--- config.mk ---
export PLATFORM = asap7
export DESIGN_NAME = alu_share_arb_flat
export DESIGN_NICKNAME = d
export VERILOG_FILES = /design/src/rtl/alu_share_arb_pkg.sv /design/src/rtl/alu_share_arb_if.sv /design/src/rtl/alu_share_arb_alu.sv /design/src/rtl/alu_share_arb_rr_arb2.sv /design/src/rtl/alu_share_arb.sv /design/src/flat_wrapper.sv
export SDC_FILE = /design/constraint.sdc
export NUM_CORES = 1
export LEC_CHECK = 0
export BUFFER_PORTS_ARGS = -buffer_cell BUFx2_ASAP7_75t_R
export CAP_MARGIN = 30
export CORE_UTILIZATION = 27
export CORNER = BC
export DETAILED_ROUTE_END_ITERATION = 10
export PLACE_DENSITY_LB_ADDON = 0.08
export SLEW_MARGIN = 30
export SYNTH_ARGS = -nofsm -noshare
export SYNTH_HDL_FRONTEND = slang
export SYNTH_SLANG_ARGS = --single-unit
--- constraint.sdc ---
# times in ps, capacitances in fF
create_clock -name clk -period 755 [get_ports clk]
set_clock_uncertainty 5 [all_clocks]
set_input_delay 151 -clock clk [delete_from_list [all_inputs] [get_ports clk]]
set_output_delay 151 -clock clk [all_outputs]
set_load 2 [all_outputs]
--- src/rtl/alu_share_arb_pkg.sv ---
// Shared definitions for alu_share_arb: ALU op codes, NZCV bit positions, reset values.
package alu_share_arb_pkg;

    localparam int ALU_W = 32;

    localparam logic [2:0] ALU_ADD = 3'b000;
    localparam logic [2:0] ALU_SUB = 3'b001;
    localparam logic [2:0] ALU_AND = 3'b010;
    localparam logic [2:0] ALU_ORR = 3'b011;
    localparam logic [2:0] ALU_EOR = 3'b100;

    localparam int FLAG_N = 3;
    localparam int FLAG_Z = 2;
    localparam int FLAG_C = 1;
    localparam int FLAG_V = 0;

    localparam logic [3:0] FLAGS_RESET = 4'b0000;

    // One operation as presented to the shared ALU.
    typedef struct packed {
        logic [2:0]       op;
        logic [ALU_W-1:0] a;
        logic [ALU_W-1:0] b;
    } alu_req_t;

endpackage

--- src/rtl/alu_share_arb_if.sv ---
// Requester/response bundle for alu_share_arb. The set_flags/flagsX_q signals
// exist only when ALU_ARB_FLAGREG_EN is defined.
interface alu_share_arb_if #(parameter int DATA_W = 32);
    logic              req0;
    logic [2:0]        op0;
    logic [DATA_W-1:0] a0;
    logic [DATA_W-1:0] b0;
    logic              gnt0;
    logic              req1;
    logic [2:0]        op1;
    logic [DATA_W-1:0] a1;
    logic [DATA_W-1:0] b1;
    logic              gnt1;
    logic              rsp_valid0;
    logic              rsp_valid1;
    logic [DATA_W-1:0] result;
    logic [3:0]        flags;
    logic              busy;
`ifdef ALU_ARB_FLAGREG_EN
    logic              set_flags0;
    logic              set_flags1;
    logic [3:0]        flags0_q;
    logic [3:0]        flags1_q;
`endif

    modport master (
        output req0, op0, a0, b0, req1, op1, a1, b1,
`ifdef ALU_ARB_FLAGREG_EN
        output set_flags0, set_flags1,
        input  flags0_q, flags1_q,
`endif
        input  gnt0, gnt1, rsp_valid0, rsp_valid1, result, flags, busy
    );

    modport slave (
        input  req0, op0, a0, b0, req1, op1, a1, b1,
`ifdef ALU_ARB_FLAGREG_EN
        input  set_flags0, set_flags1,
        output flags0_q, flags1_q,
`endif
        output gnt0, gnt1, rsp_valid0, rsp_valid1, result, flags, busy
    );
endinterface

--- src/rtl/alu_share_arb_alu.sv ---
// Fixed 32-bit single-cycle ALU with NZCV flags. SUB carry is NOT borrow;
// undefined op codes give result 0 and therefore flags 0100.
module alu
    import alu_share_arb_pkg::*;
(
    input  logic [2:0]       op,
    input  logic [ALU_W-1:0] a,
    input  logic [ALU_W-1:0] b,
    output logic [ALU_W-1:0] result,
    output logic [3:0]       flags
);
    logic             is_sub;
    logic [ALU_W-1:0] b_eff;
    logic [ALU_W:0]   sum;
    logic             carry;
    logic             ovf;

    // SUB is a + ~b + 1, so one adder serves both and carry-out is NOT borrow.
    assign is_sub = (op == ALU_SUB);
    assign b_eff  = is_sub ? ~b : b;
    assign sum    = {1'b0, a} + {1'b0, b_eff} + {{ALU_W{1'b0}}, is_sub};

    always_comb begin
        result = '0;
        carry  = 1'b0;
        ovf    = 1'b0;
        case (op)
            ALU_ADD, ALU_SUB: begin
                result = sum[ALU_W-1:0];
                carry  = sum[ALU_W];
                ovf    = (a[ALU_W-1] == b_eff[ALU_W-1]) && (sum[ALU_W-1] != a[ALU_W-1]);
            end
            ALU_AND: result = a & b;
            ALU_ORR: result = a | b;
            ALU_EOR: result = a ^ b;
            default: result = '0;
        endcase
    end

    always_comb begin
        flags         = FLAGS_RESET;
        flags[FLAG_N] = result[ALU_W-1];
        flags[FLAG_Z] = (result == '0);
        flags[FLAG_C] = carry;
        flags[FLAG_V] = ovf;
    end
endmodule

--- src/rtl/alu_share_arb_rr_arb2.sv ---
// Two-way round-robin picker. Owns the last-granted pointer; grants are
// combinational and forced low while reset is high.
module rr_arb2 #(
    parameter logic RR_INIT = 1'b1
) (
    input  logic       clk,
    input  logic       reset,
    input  logic [1:0] req,
    output logic [1:0] gnt
);
    logic last_reg;
    logic last_next;

    always_comb begin
        gnt = 2'b00;
        if (!reset) begin
            gnt[0] = req[0] & (~req[1] |  last_reg);
            gnt[1] = req[1] & (~req[0] | ~last_reg);
        end
        last_next = (|gnt) ? gnt[1] : last_reg;
    end

    always_ff @(posedge clk) begin
        if (reset) begin
            last_reg <= RR_INIT;
        end else begin
            last_reg <= last_next;
        end
    end
endmodule

--- src/rtl/alu_share_arb.sv ---
// Shares one 32-bit ALU between two requesters with round-robin grant and a
// one-cycle registered, tagged response. Option: ALU_ARB_FLAGREG_EN adds per-requester NZCV registers.
module alu_share_arb
    import alu_share_arb_pkg::*;
#(
    parameter int DATA_W  = 32,
    parameter int RR_INIT = 1
) (
    input  logic           clk,
    input  logic           reset,
    alu_share_arb_if.slave bus
);
    logic [1:0]        req_vec;
    logic [1:0]        gnt_vec;
    alu_req_t          sel_req;
    logic [DATA_W-1:0] alu_result;
    logic [3:0]        alu_flags;
    logic [1:0]        rsp_valid_reg;
    logic [DATA_W-1:0] result_reg;
    logic [3:0]        flags_reg;

    assign req_vec = {bus.req1, bus.req0};

    rr_arb2 #(.RR_INIT(RR_INIT != 0)) u_arb (
        .clk   (clk),
        .reset (reset),
        .req   (req_vec),
        .gnt   (gnt_vec)
    );

    assign bus.gnt0 = gnt_vec[0];
    assign bus.gnt1 = gnt_vec[1];

    // Grants are one-hot, so gnt1 alone picks the operand set.
    assign sel_req = gnt_vec[1] ? {bus.op1, bus.a1, bus.b1} : {bus.op0, bus.a0, bus.b0};

    alu u_alu (
        .op     (sel_req.op),
        .a      (sel_req.a),
        .b      (sel_req.b),
        .result (alu_result),
        .flags  (alu_flags)
    );

    always_ff @(posedge clk) begin
        if (reset) begin
            rsp_valid_reg <= 2'b00;
            result_reg    <= '0;
            flags_reg     <= FLAGS_RESET;
        end else begin
            rsp_valid_reg <= gnt_vec;
            if (|gnt_vec) begin
                result_reg <= alu_result;
                flags_reg  <= alu_flags;
            end
        end
    end

    assign bus.rsp_valid0 = rsp_valid_reg[0];
    assign bus.rsp_valid1 = rsp_valid_reg[1];
    assign bus.result     = result_reg;
    assign bus.flags      = flags_reg;
    assign bus.busy       = |rsp_valid_reg;

`ifdef ALU_ARB_FLAGREG_EN
    logic [1:0] set_flags_vec;
    logic [3:0] flags_q_arr [2];

    assign set_flags_vec = {bus.set_flags1, bus.set_flags0};

    generate
        for (genvar gi = 0; gi < 2; gi++) begin : g_flagreg
            logic [3:0] flags_q_reg;
            always_ff @(posedge clk) begin
                if (reset) begin
                    flags_q_reg <= FLAGS_RESET;
                end else if (gnt_vec[gi] && set_flags_vec[gi]) begin
                    flags_q_reg <= alu_flags;
                end
            end
            assign flags_q_arr[gi] = flags_q_reg;
        end
    endgenerate

    assign bus.flags0_q = flags_q_arr[0];
    assign bus.flags1_q = flags_q_arr[1];
`endif
endmodule
--- src/flat_wrapper.sv ---
// flat-port wrapper written by rule: the top's interface ports become plain ports
module alu_share_arb_flat import alu_share_arb_pkg::*;
#(
    parameter int DATA_W  = 32,
    parameter int RR_INIT = 1
)
  (clk, reset, bus_req0, bus_op0, bus_a0, bus_b0, bus_req1, bus_op1, bus_a1, bus_b1, bus_gnt0, bus_gnt1, bus_rsp_valid0, bus_rsp_valid1, bus_result, bus_flags, bus_busy);
  alu_share_arb_if #(.DATA_W(DATA_W)) bus_i ();
  input  logic clk;
  input  logic reset;
  input wire logic [$bits(bus_i.req0)-1:0] bus_req0;
  input wire logic [$bits(bus_i.op0)-1:0] bus_op0;
  input wire logic [$bits(bus_i.a0)-1:0] bus_a0;
  input wire logic [$bits(bus_i.b0)-1:0] bus_b0;
  input wire logic [$bits(bus_i.req1)-1:0] bus_req1;
  input wire logic [$bits(bus_i.op1)-1:0] bus_op1;
  input wire logic [$bits(bus_i.a1)-1:0] bus_a1;
  input wire logic [$bits(bus_i.b1)-1:0] bus_b1;
  output wire logic [$bits(bus_i.gnt0)-1:0] bus_gnt0;
  output wire logic [$bits(bus_i.gnt1)-1:0] bus_gnt1;
  output wire logic [$bits(bus_i.rsp_valid0)-1:0] bus_rsp_valid0;
  output wire logic [$bits(bus_i.rsp_valid1)-1:0] bus_rsp_valid1;
  output wire logic [$bits(bus_i.result)-1:0] bus_result;
  output wire logic [$bits(bus_i.flags)-1:0] bus_flags;
  output wire logic [$bits(bus_i.busy)-1:0] bus_busy;
  assign bus_i.req0 = bus_req0;
  assign bus_i.op0 = bus_op0;
  assign bus_i.a0 = bus_a0;
  assign bus_i.b0 = bus_b0;
  assign bus_i.req1 = bus_req1;
  assign bus_i.op1 = bus_op1;
  assign bus_i.a1 = bus_a1;
  assign bus_i.b1 = bus_b1;
  assign bus_gnt0 = bus_i.gnt0;
  assign bus_gnt1 = bus_i.gnt1;
  assign bus_rsp_valid0 = bus_i.rsp_valid0;
  assign bus_rsp_valid1 = bus_i.rsp_valid1;
  assign bus_result = bus_i.result;
  assign bus_flags = bus_i.flags;
  assign bus_busy = bus_i.busy;
  alu_share_arb #(.DATA_W(DATA_W), .RR_INIT(RR_INIT)) u_core (.clk(clk), .reset(reset), .bus(bus_i));
endmodule
==> results summary, run 1 <==
The final hold violation count came out at 0. The total global routing overflow came out at 0. Setup repair after global routing left no endpoint under its margin. The count of endpoints failing setup in the final report is 0. The floorplan core area came out at 447 sq um. The quantity of gates resized following cts came out at 0. Timing would allow up to 1530 MHz. The die height is 23.3 microns.

Walking the worst path, the cells encountered are BUFx2, INVx1, AO211x2, INVx2, OR4x2, AND2x4, AO21x1, INVx1, FAx1, INVx1, AO222x2, AO211x2, AOI221x1, OA222x2, XNOR2x1, AO222x2, AO211x2, OR5x1, OR5x1, OR4x1, OAI22x1. The floorplan die width came out at 23.3 microns. Leaving out fill and tap cells, the most frequent cell in the layout is BUFx2_ASAP7_75t_R. The count of H-tree levels built during CTS is 2. The post-synthesis net count came out at 1238.

Counting I/O delays and the setup requirement, the final critical path takes 655 ps. The via count of the routed design is 10600. The HPWL after detailed placement is 3230 microns. Among all stages on the critical path, the largest delay is contributed by OR4x2_ASAP7_75t_R. The total die area is 543 sq um. The overall power consumption is 0.566 mW.

The critical path arrival is 680 ps. The clock tree from TritonCTS is built. After detailed routing, the number of remaining DRC violations is 0. The endpoint type of the worst setup path is a flip-flop. After filler insertion, the fill cell instance count of the layout stands at 2286. Entering global routing, the biggest net connects 83 pins. TritonCTS created 5 clock buffers. The number of cells on the critical path is 21. The data required time at the worst endpoint came out at 780 ps. The post-synth design cell area came out at 122 sq um. Post-CTS timing repair inserted 0 buffers for setup. The total routing usage reported by global routing came out at 8.36%. The number of library cell types mapped by synthesis came out at 46.

The root buffer cell is BUFx4_ASAP7_75t_R. The number of instances in the placed design is 1388. The number of sinks on the clock net is 38. In this run, the number of DRC markers left after iteration 0 of detailed routing was 254. The flow ran to the end, and the final reports show no timing, DRC or antenna violations. The post-route netlist has 51.9% of its cells at a drive strength greater than 1.

Measured against its own limit, the worst slew margin works out to 40.6%. The buffer depth of the longest clock path came out at 2. The initial core utilization came out at 27.4%. The worst path buffer plus inverter count came out at 5. At the pin with the least slew margin, the transition time is 190 ps. The number of buffers inserted by port buffering is 178.

Dividing the detail-routed via count by the number of cells gives 7.57. The smallest hold slack came out at 30.0 ps. Dividing the detail-routed wire length by the instance count gives 2.78 microns. The proportion of register bits with asynchronous set or reset after synthesis came out at 0%.

The largest fanout on the critical path came out at 39. Leaving out fill and tap cells, the most frequent cells in the layout are BUFx2_ASAP7_75t_R, AND2x2_ASAP7_75t_R, AO21x1_ASAP7_75t_R. The final max-slew violation count came out at 0. The number of iterations in the first detailed-routing pass is 3. The number of diodes added for antenna fixing came out at 0. For this block, the routed nets add up to 3880 microns of wire. The count of nets left with antenna violations after detail routing came out at 0. The number of nets at the end of the flow came out at 1378.

The critical path in this run is classified as primary input to flip-flop. In this run the worst hold path is classified as flip-flop to flip-flop. In this design, the largest share of critical-path delay is due to compound AO/OA/AOI/OAI gates.

The core occupancy in the finished layout is 30.9%. The number of standard cells in the layout, taps in and fillers out came out at 1396. The number of flip-flops under the largest register name is 32. The post-route clock period utilization is 86.7%. The clock slew seen by the registers of the worst setup and hold paths came out at 17 ps. The via count of the first global-routing pass is 9745.

The most used flip-flop cell after synthesis is DFFHQNx1_ASAP7_75t_R. The instance count along the most critical hold path is 1. The layout overhead on the synthesized area came out at 12.6%. After synthesis the netlist holds a flip-flop and latch count of 38. The power density over the cells came out at 4110 nW/um^2. The worst stage delay on the critical path came out at 41 ps.

Of the synthesized area, sequential elements account for 9.05%. Summed over all cells, the static leakage comes to 96.2 nW. The peak ir drop on the vdd network is 1.52 mV. The standard-cell row count came out at 78. The I/O pin count came out at 179. STA classifies the critical path startpoint as a primary input. Hold repair after CTS inserted 0 buffers.

The tool flagged a number of max-cap violations equal to 0. At the end of routability-driven placement, the weighted congestion stood at 0.568. Synthesis handed over a netlist of 1099 instances. The number of cell instances on the worst register-to-register path came out at 20. The wire length of the first global-routing pass is 5670 microns.

Setup total negative slack on the finished layout was measured at 0 ps. The synthesis warning total came out at 1. At the later pin of the worst-skew pair, clock insertion delay measures 41 ps.

The mean instance size in the synthesized netlist came out at 0.111 sq um.
path summary, 6_finish.rpt:
check | startpoint | end | slack [ps]
max reg2reg | u_core.u_arb.last_reg$_SDFFE_PP1P_ | u_core.bus.flags[2]$_SDFFE_PP0P_ | 176
min reg2reg | u_core.u_arb.last_reg$_SDFFE_PP1P_ | u_core.u_arb.last_reg$_SDFFE_PP1P_ | 30
min | u_core.u_arb.last_reg$_SDFFE_PP1P_ | u_core.u_arb.last_reg$_SDFFE_PP1P_ | 30
max | bus_req1 | u_core.bus.flags[2]$_SDFFE_PP0P_ | 100
Yosys cell counts (5+ instances only):
library cell,number,area share (%)
AO22x1_ASAP7_75t_R,10,1.1
OA211x2_ASAP7_75t_R,34,3.2
AND3x1_ASAP7_75t_R,63,4.5
AND2x2_ASAP7_75t_R,136,9.7
INVx1_ASAP7_75t_R,87,3.1
OAI22x1_ASAP7_75t_R,6,0.71
OR4x1_ASAP7_75t_R,18,1.5
AO211x2_ASAP7_75t_R,9,1.7
AO32x1_ASAP7_75t_R,13,1.2
AO222x2_ASAP7_75t_R,8,1.1
AOI221x1_ASAP7_75t_R,7,1.2
MAJx2_ASAP7_75t_R,45,4.8
OR3x1_ASAP7_75t_R,35,2.5
AO21x1_ASAP7_75t_R,127,9.1
BUFx2_ASAP7_75t_R,49,2.9
NOR2x1_ASAP7_75t_R,22,1.6
NAND3x1_ASAP7_75t_R,5,0.65
AND4x1_ASAP7_75t_R,9,0.75
OA21x2_ASAP7_75t_R,33,2.8
BUFx3_ASAP7_75t_R,9,0.64
OA22x2_ASAP7_75t_R,5,0.60
AOI21x1_ASAP7_75t_R,33,3.1
OAI21x1_ASAP7_75t_R,20,1.9
XNOR2x2_ASAP7_75t_R,125,16
AO221x1_ASAP7_75t_R,15,1.8
XOR2x2_ASAP7_75t_R,11,1.4
DFFHQNx1_ASAP7_75t_R,38,9.0
OR2x2_ASAP7_75t_R,24,1.7
NAND2x1_ASAP7_75t_R,72,5.1
area by class of cell:
class | count | area [sq um] | area share, %
multi-input cells | 912 | 103 | 74.5
repair buffers | 194 | 14.7 | 10.7
flip-flops and latches | 38 | 11.1 | 8.03
well taps | 156 | 4.55 | 3.30
clock buffers | 8 | 0.933 | 0.677
inverters | 88 | 3.86 | 2.80
through the flow:
stage,setup WS [ps],cell area (sq um)
after floorplan,119,122
after global routing,83.6,138
after global placement,65.8,136
after detailed placement,60.9,137
final,100,138
after CTS,103,138
kinds of logic after synthesis:
kind of cell / count (synthesis) / synth area share [%]
XOR/XNOR: 138 / 18.1
flip-flops: 38 / 9.05
AND/OR/NAND/NOR: 396 / 29.4
AO/OA/AOI/OAI: 332 / 31.4
buffers and inverters: 149 / 7.05
adder cells (fa/ha/maj): 46 / 4.99
routing by layer:
metal | global-route usage (%) | vias to the layer above | wire length, microns
M1 | - | 4153 | -
M2 | 21.7 | 5873 | 1820
M3 | 16.1 | 449 | 1750
M4 | 1.31 | 90 | 211
M5 | 1.34 | 0 | 98
M6 | 0 | 0 | 0
M7 | 0 | - | 0
power by group:
group          leakage, nW  total (mW)  internal (mW)  switching (mW)
Sequential            6.14      0.0922         0.0879         0.00423
Clock                0.739      0.0555         0.0296          0.0259
Combinational         89.3       0.419          0.216           0.202
Note: power is estimated with default switching activity, not from simulation.
==> run 2, diff against run 1 <==
--- a/config.mk
+++ b/config.mk
@@ -10,6 +10,7 @@
 export CORE_UTILIZATION = 27
 export CORNER = BC
 export DETAILED_ROUTE_END_ITERATION = 10
+export MAX_ROUTING_LAYER = M5
 export PLACE_DENSITY_LB_ADDON = 0.08
 export SLEW_MARGIN = 30
 export SYNTH_ARGS = -nofsm -noshare
==> run 2 against run 1 <==
Net effect:
- utilization about the same
- maximum frequency down 0.89%
- combinational power about the same
- cell area up 0.11%
- count of clock-buffer cells in the layout down 1
- hold slack worse by 0.066 ps
- sequential power about the same
- die area unchanged
==> results summary, run 2 (synthesized netlist as in run 1, its figures left out) <==
The share of total power in sequential cells is 16.1% (-0.2 points). The leakage power summed over all cells was 96.4 nW (+0.18%). The sum of negative setup slack came out at 0 ps (unchanged). The iteration-0 DRC count of the detailed router came out at 232 (-8.7%).

The number of diodes added for antenna fixing is 0 (unchanged). The largest fanout on the critical path is 82 (+110%). The HPWL after detailed placement came out at 3240 microns (+0.19%). The flow ran to the end, and the final reports show no timing, DRC or antenna violations. The via count of the routed design was 10500 (-0.61%). The die height came to 23.3 microns (unchanged). The via count of the first global-routing pass came to 9540 (-2.1%). The maximum number of pins on one net before global-route repair came out at 83 (unchanged).

The number of flip-flops under the largest register name came to 32 (unchanged). Relative to the synthesized area, the layout overhead comes to 12.7%. The number of nets at the end of the flow is 1379 (+0.073%). The total die area came out at 543 sq um (unchanged). The floorplan core area came to 447 sq um (unchanged). The final max-slew violation count was 0 (unchanged). The switching power came out at 0.234 mW (+0.78%).

STA classifies the critical path endpoint as a flip-flop. The critical setup path kind is primary input to flip-flop. The multi-input combinational cell area was 103 sq um (unchanged). The average detailed-routed wire length per instance was 2.77 microns (about the same). The total routing usage reported by global routing came to 10.8% (+2.5 points).

The number of iterations in the first detailed-routing pass is 4 (+1). The post-route clock period utilization came out at 87.5% (+0.78 points). The number of max-cap violations was 0 (unchanged).

The sum of routed wire length over all layers is 3880 microns (unchanged). The count of H-tree levels built during CTS came out at 2 (unchanged). The number of DRC violations after detailed routing was 0 (unchanged). The clock slew seen by the registers of the worst setup and hold paths was 18 ps (about the same). The wire length of the first global-routing pass was 5640 microns (-0.39%). The critical path arrival came out at 686 ps (+6 ps). The source-to-sink clock delay at the later pin of the worst-skew pair is 42 ps (about the same). The count of endpoints failing setup in the final report is 0 (unchanged).

The I/O pin count was 179 (unchanged). The number of buffers inserted by port buffering was 178 (unchanged). The standard-cell row count was 78 (unchanged). The logic gate share of total power came out at 73.2% (-0.7 points). TritonCTS built the clock tree.

The floorplan die width is 23.3 microns (unchanged). The count of filler cells inserted in the layout came to 2230 (-2.4%). The clock share of power is 10.8% (+1.0 points). The overall power consumption came out at 0.573 mW (+1.2%). The actual transition at the worst max-transition pin was 216 ps (+25.8 ps). The final hold violation count is 0 (unchanged). The count of nets left with antenna violations after detail routing came to 0 (unchanged). The final critical path time including I/O delays and setup is 660 ps (+5.87 ps). Setup repair after global routing left no endpoint under its margin. The remaining max-slew budget at the tightest pin is 32.5% (-8.1 points). The buffer depth of the longest clock path came out at 2 (unchanged). The total global routing overflow is 0 (unchanged).

The worst setup path is launched from a primary input. The fraction of layout cells with a size suffix above 1 came to 52.0% (about the same). The switching part of the total power came out at 40.9% (-0.16 points).

The data required time at the worst endpoint came out at 781 ps (about the same). The most common cell after layout, fill and taps aside is BUFx2_ASAP7_75t_R. The achievable frequency is 1510 MHz (-0.89%).

The sequential cell area came to 11.1 sq um (unchanged). The number of sinks on the clock net was 38 (unchanged). The core occupancy in the finished layout is 30.9% (+0.033 points). In this run the clock root is driven by a BUFx4_ASAP7_75t_R. The number of buffers added to fix hold violations after cts is 0 (unchanged).

The peak ir drop on the vdd network was 1.79 mV (+17%). The weighted congestion reported at the end of routability-driven placement is 0.637 (+12%). The power density over the cells came out at 4150 nW/um^2 (+1.1%). The initial core utilization came to 27.4% (unchanged). The quantity of gates resized following cts is 0 (unchanged). The buffer count from post-CTS setup fixing was 0 (unchanged).

The internal power summed over all cells came to 0.339 mW (+1.4%). The number of buffers inserted during clock tree synthesis is 5 (unchanged). The class of the worst hold path is flip-flop to flip-flop. In the layout the commonest cells are BUFx2_ASAP7_75t_R, AND2x2_ASAP7_75t_R, AO21x1_ASAP7_75t_R.

The via density per instance came out at 7.52 (-0.68%).
run 2: per-stage QoR:
stage	instance area [sq um]	cells	worst slack (ps)	hold slack (ps)
2_1_floorplan	122	1099	119	29.0
3_3_place_gp	136	1385	67.5	29.9
3_5_place_dp	137	1389	62.0	30.0
4_1_cts	138	1397	105	30.1
5_1_grt	138	1397	87.8	31.1
6_report	138	1397	94.6	29.9
run 2: power by group through the flow:
stage	Combinational, mW	Clock (mW)	Sequential (mW)
floorplan	0.346	0	0.0944
global placement	0.420	0	0.0949
detailed placement	0.420	0	0.0950
CTS	0.420	0.0624	0.0923
global route	0.437	0.0643	0.0926
finish	0.419	0.0616	0.0922
run 2: critical path: stages:
cell and delay (ps):
BUFx2_ASAP7_75t_R 14, INVx1_ASAP7_75t_R 9, AO211x2_ASAP7_75t_R 30, BUFx6f_ASAP7_75t_R 26, NAND2x1_ASAP7_75t_R 55, AND2x2_ASAP7_75t_R 29, AND2x2_ASAP7_75t_R 17, AOI221x1_ASAP7_75t_R 30
AND2x2_ASAP7_75t_R 33, AO21x1_ASAP7_75t_R 17, AO221x2_ASAP7_75t_R 31, XNOR2x1_ASAP7_75t_R 16, AO222x2_ASAP7_75t_R 31, OR4x1_ASAP7_75t_R 26, OR4x1_ASAP7_75t_R 26, OR5x1_ASAP7_75t_R 32
OR4x1_ASAP7_75t_R 29, OAI22x1_ASAP7_75t_R 11
run 2: path summary, 6_finish.rpt:
kind	to	slack (ps)	cells past startpoint	from
max	u_core.bus.flags[2]$_SDFFE_PP0P_	95	18	bus_req1
min	u_core.u_arb.last_reg$_SDFFE_PP1P_	30	1	u_core.u_arb.last_reg$_SDFFE_PP1P_
max reg2reg	u_core.bus.flags[2]$_SDFFE_PP0P_	174	17	u_core.u_arb.last_reg$_SDFFE_PP1P_
min reg2reg	u_core.u_arb.last_reg$_SDFFE_PP1P_	30	1	u_core.u_arb.last_reg$_SDFFE_PP1P_
run 2: routing by layer:
layer	part of all wire (%)	wire [microns]	track usage (%)	vias to the layer above
M7	0	0	-	-
M6	0	0	-	0
M5	2.8	109	1.46	0
M4	4.9	189	1.23	93
M3	45	1730	15.8	440
M2	48	1850	21.9	5811
M1	-	-	-	4157
run 2: layout make-up:
| class | instances | share of cell area, % |
|---|---|---|
| sequential | 38 | 8.03 |
| clock inverter | 1 | 0.0528 |
| inverter | 88 | 2.80 |
| timing repair buffer | 195 | 10.7 |
| multi-input combinational | 912 | 74.4 |
| tap | 156 | 3.29 |
| clock buffer | 7 | 0.708 |
==> run 3, diff against run 2 <==
--- a/config.mk
+++ b/config.mk
@@ -6,12 +6,11 @@
 export NUM_CORES = 1
 export LEC_CHECK = 0
 export BUFFER_PORTS_ARGS = -buffer_cell BUFx2_ASAP7_75t_R
-export CAP_MARGIN = 30
 export CORE_UTILIZATION = 27
 export CORNER = BC
 export DETAILED_ROUTE_END_ITERATION = 10
 export MAX_ROUTING_LAYER = M5
-export PLACE_DENSITY_LB_ADDON = 0.08
+export PLACE_DENSITY = 0.43
 export SLEW_MARGIN = 30
 export SYNTH_ARGS = -nofsm -noshare
 export SYNTH_HDL_FRONTEND = slang
==> run 3 against run 2 <==
Net effect:
- critical path type unchanged
- wire length fell by 0.72%
- maximum frequency rose by 1.6%
- non-clock buffer count fell by 5
- count of clock-buffer cells in the layout rose by 1
- clock power rose by 19%
==> results summary, run 3 (synthesized netlist as in run 1, its figures left out) <==
The final max-slew violation count is 0 (unchanged). The number of flip-flops under the largest register name came to 32 (unchanged). The weighted congestion reported at the end of routability-driven placement came out at 0.648 (+1.7%). The total routing usage reported by global routing is 10.8% (-0.070 points). The final cell area excluding filler cells was 138 sq um (about the same). The sum of M3 wire segment lengths after detailed routing was 1680 microns (-2.4%). The critical path arrival came out at 675 ps (-11 ps). The wire length of the first global-routing pass came out at 5610 microns (-0.62%). The number of buffers added to fix hold violations after cts is 0 (unchanged).

The remaining max-slew budget at the tightest pin is 51.2% (+19 points). The quantity of gates resized following cts is 0 (unchanged). The peak ir drop on the vdd network came to 1.61 mV (-9.7%). The count of H-tree levels built during CTS came out at 2 (unchanged).

STA classifies the critical path endpoint as a flip-flop. Clock tree synthesis selected as its root buffer the cell BUFx4_ASAP7_75t_R. The routed length on M4 is 268 microns (+42%). The total die area is 543 sq um (unchanged).

The number of DRC violations after detailed routing is 0 (unchanged). The flop-to-flop setup slack is 179 ps (+5 ps). The critical path is of the primary input to flip-flop type. The flow ran to the end, and the final reports show no timing, DRC or antenna violations. The largest fanout on the critical path came out at 32 (-61%). The floorplan die width is 23.3 microns (unchanged). The source-to-sink clock delay at the later pin of the worst-skew pair is 42 ps (about the same).

The data required time at the worst endpoint is 781 ps (about the same). The buffer count from post-CTS setup fixing is 0 (unchanged). The library cells used most frequently in the layout, excluding fill and tap cells, are BUFx2_ASAP7_75t_R, AND2x2_ASAP7_75t_R, AO21x1_ASAP7_75t_R. TritonCTS built the clock tree. The total global routing overflow came out at 0 (unchanged). The via count of the routed design came out at 10600 (+1.1%). The wire length the detailed router placed on M2 came out at 1800 microns (-2.7%).

The fraction of layout cells with a size suffix above 1 is 51.8% (-0.19 points). The clock slew seen by the registers of the worst setup and hold paths came out at 18 ps (about the same). The average detailed-routed wire length per instance is 2.76 microns (-0.37%). The launch instance of the worst min-delay path is u_core.u_arb.last_reg$_SDFFE_PP1P_.

The final critical path time including I/O delays and setup is 650 ps (-10.7 ps). The power density over the cells was 4220 nW/um^2 (+1.6%). The maximum number of pins on one net before global-route repair came out at 73 (-12%).

The standard-cell row count came out at 78 (unchanged). The buffer depth of the longest clock path is 2 (unchanged). The I/O pin count came out at 179 (unchanged).

The via count of the first global-routing pass is 9534 (-0.063%). The total placed instance area is 136 sq um (-0.49%). The startpoint identified for the worst register-to-register timing path is u_core.u_arb.last_reg$_SDFFE_PP1P_. The initial core utilization came out at 27.4% (unchanged).

The achievable frequency came out at 1540 MHz (+1.6%). The M3 demand-to-capacity share in global routing is 15.3% (-0.48 points). The floorplan core area was 447 sq um (unchanged).

The number of sinks on the clock net came out at 38 (unchanged). The number of buffers inserted by port buffering came out at 178 (unchanged). The tightest min-delay check is of the flip-flop to flip-flop type. The global-route layer with the greatest usage is M2.

The instance count along the most critical hold path came out at 1 (unchanged). The number of buffers inserted during clock tree synthesis came out at 5 (unchanged). The number of max-cap violations is 0 (unchanged). The worst setup path is launched from a primary input. The via density per instance was 7.63 (+1.4%). The layout overhead on the synthesized area is 12.7% (about the same). The die height is 23.3 microns (unchanged). The sum of routed wire length over all layers came to 3850 microns (-0.72%). The post-route clock period utilization is 86.1% (-1.4 points). The HPWL after detailed placement is 3160 microns (-2.4%). The count of filler cells inserted in the layout came to 2222 (-0.36%). Setup repair after global routing left no endpoint under its margin. The final hold violation count is 0 (unchanged). The overall power consumption came to 0.582 mW (+1.6%). The number of nets at the end of the flow is 1374 (-0.36%). The M4 usage is 2.13% (+0.91 points). The count of endpoints failing setup in the final report came to 0 (unchanged).

The launch point of the worst path is bus_req1. The number of iterations in the first detailed-routing pass is 4 (unchanged). The leakage power summed over all cells came out at 96.5 nW (+0.10%). The sum of negative setup slack is 0 ps (unchanged). The number of diodes added for antenna fixing came out at 0 (unchanged). The number of cell instances on the worst register-to-register path came out at 17 (unchanged). The count of nets left with antenna violations after detail routing came to 0 (unchanged). The actual transition at the worst max-transition pin came to 156 ps (-59.9 ps). The routing usage on M2 is 21.5% (-0.37 points). The iteration-0 DRC count of the detailed router came out at 210 (-9.5%). The most common cell after layout, fill and taps aside is BUFx2_ASAP7_75t_R.
[run 3: cell types whose count changed in the layout (fill, tap and decap cells not counted)]
cell / delta
BUFx3_ASAP7_75t_R: -6
BUFx10_ASAP7_75t_R: +2
BUFx12_ASAP7_75t_R: -1
BUFx24_ASAP7_75t_R: +1
BUFx4f_ASAP7_75t_R: +1
BUFx6f_ASAP7_75t_R: -1
INVx3_ASAP7_75t_R: -1
[run 3: per-layer routing]
metal	vias up	share of wire [%]
M4	91	7.0
M7	-	0
M1	4147	-
M3	500	44
M2	5877	47
M5	0	2.4
M6	0	0
[run 3: final timing paths]
| check | endpoint |
|---|---|
| max | u_core.bus.flags[2]$_SDFFE_PP0P_ |
| min reg2reg | u_core.u_arb.last_reg$_SDFFE_PP1P_ |
| max reg2reg | u_core.bus.flags[2]$_SDFFE_PP0P_ |
| min | u_core.u_arb.last_reg$_SDFFE_PP1P_ |
[run 3: final cells by class]
| cell class | instances | area, sq um | share of cell area (%) |
|---|---|---|---|
| repair buffers | 190 | 14.5 | 10.5 |
| flip-flops and latches | 38 | 11.1 | 8.03 |
| well taps | 156 | 4.55 | 3.30 |
| inverters | 88 | 3.86 | 2.80 |
| clock buffers | 8 | 1.30 | 0.940 |
| multi-input cells | 912 | 103 | 74.4 |
[run 3: report_power, final]
group          leakage, nW  switching [mW]  internal, mW  total (mW)
clock network         1.15          0.0276        0.0455      0.0731
registers             6.14         0.00453        0.0879      0.0924
logic                 89.2           0.201         0.216       0.416
[run 3: stage by stage]
stage,utilization [%],std cells,hold WS [ps],worst slack (ps)
after CTS,30.8,1390,30.4,119
after global routing,30.9,1392,31.1,89.4
after floorplan,-,1099,29.0,119
after detailed placement,30.5,1382,30.2,76.9
after global placement,30.5,1382,29.8,80.0
final,30.9,1392,30.0,105
[run 3: worst max-delay path, cell delays in order]
cell                 delay (ps)
BUFx2_ASAP7_75t_R            14
INVx1_ASAP7_75t_R            10
AO211x2_ASAP7_75t_R          33
INVx2_ASAP7_75t_R            12
OR4x2_ASAP7_75t_R            38
AND2x4_ASAP7_75t_R           28
BUFx3_ASAP7_75t_R            50
OA211x2_ASAP7_75t_R          49
AO21x1_ASAP7_75t_R           23
AO21x1_ASAP7_75t_R           18
AO221x2_ASAP7_75t_R          30
XNOR2x1_ASAP7_75t_R          16
AO222x2_ASAP7_75t_R          30
OR4x1_ASAP7_75t_R            24
OR4x1_ASAP7_75t_R            26
OR5x1_ASAP7_75t_R            33
OR4x1_ASAP7_75t_R            29
OAI22x1_ASAP7_75t_R          11
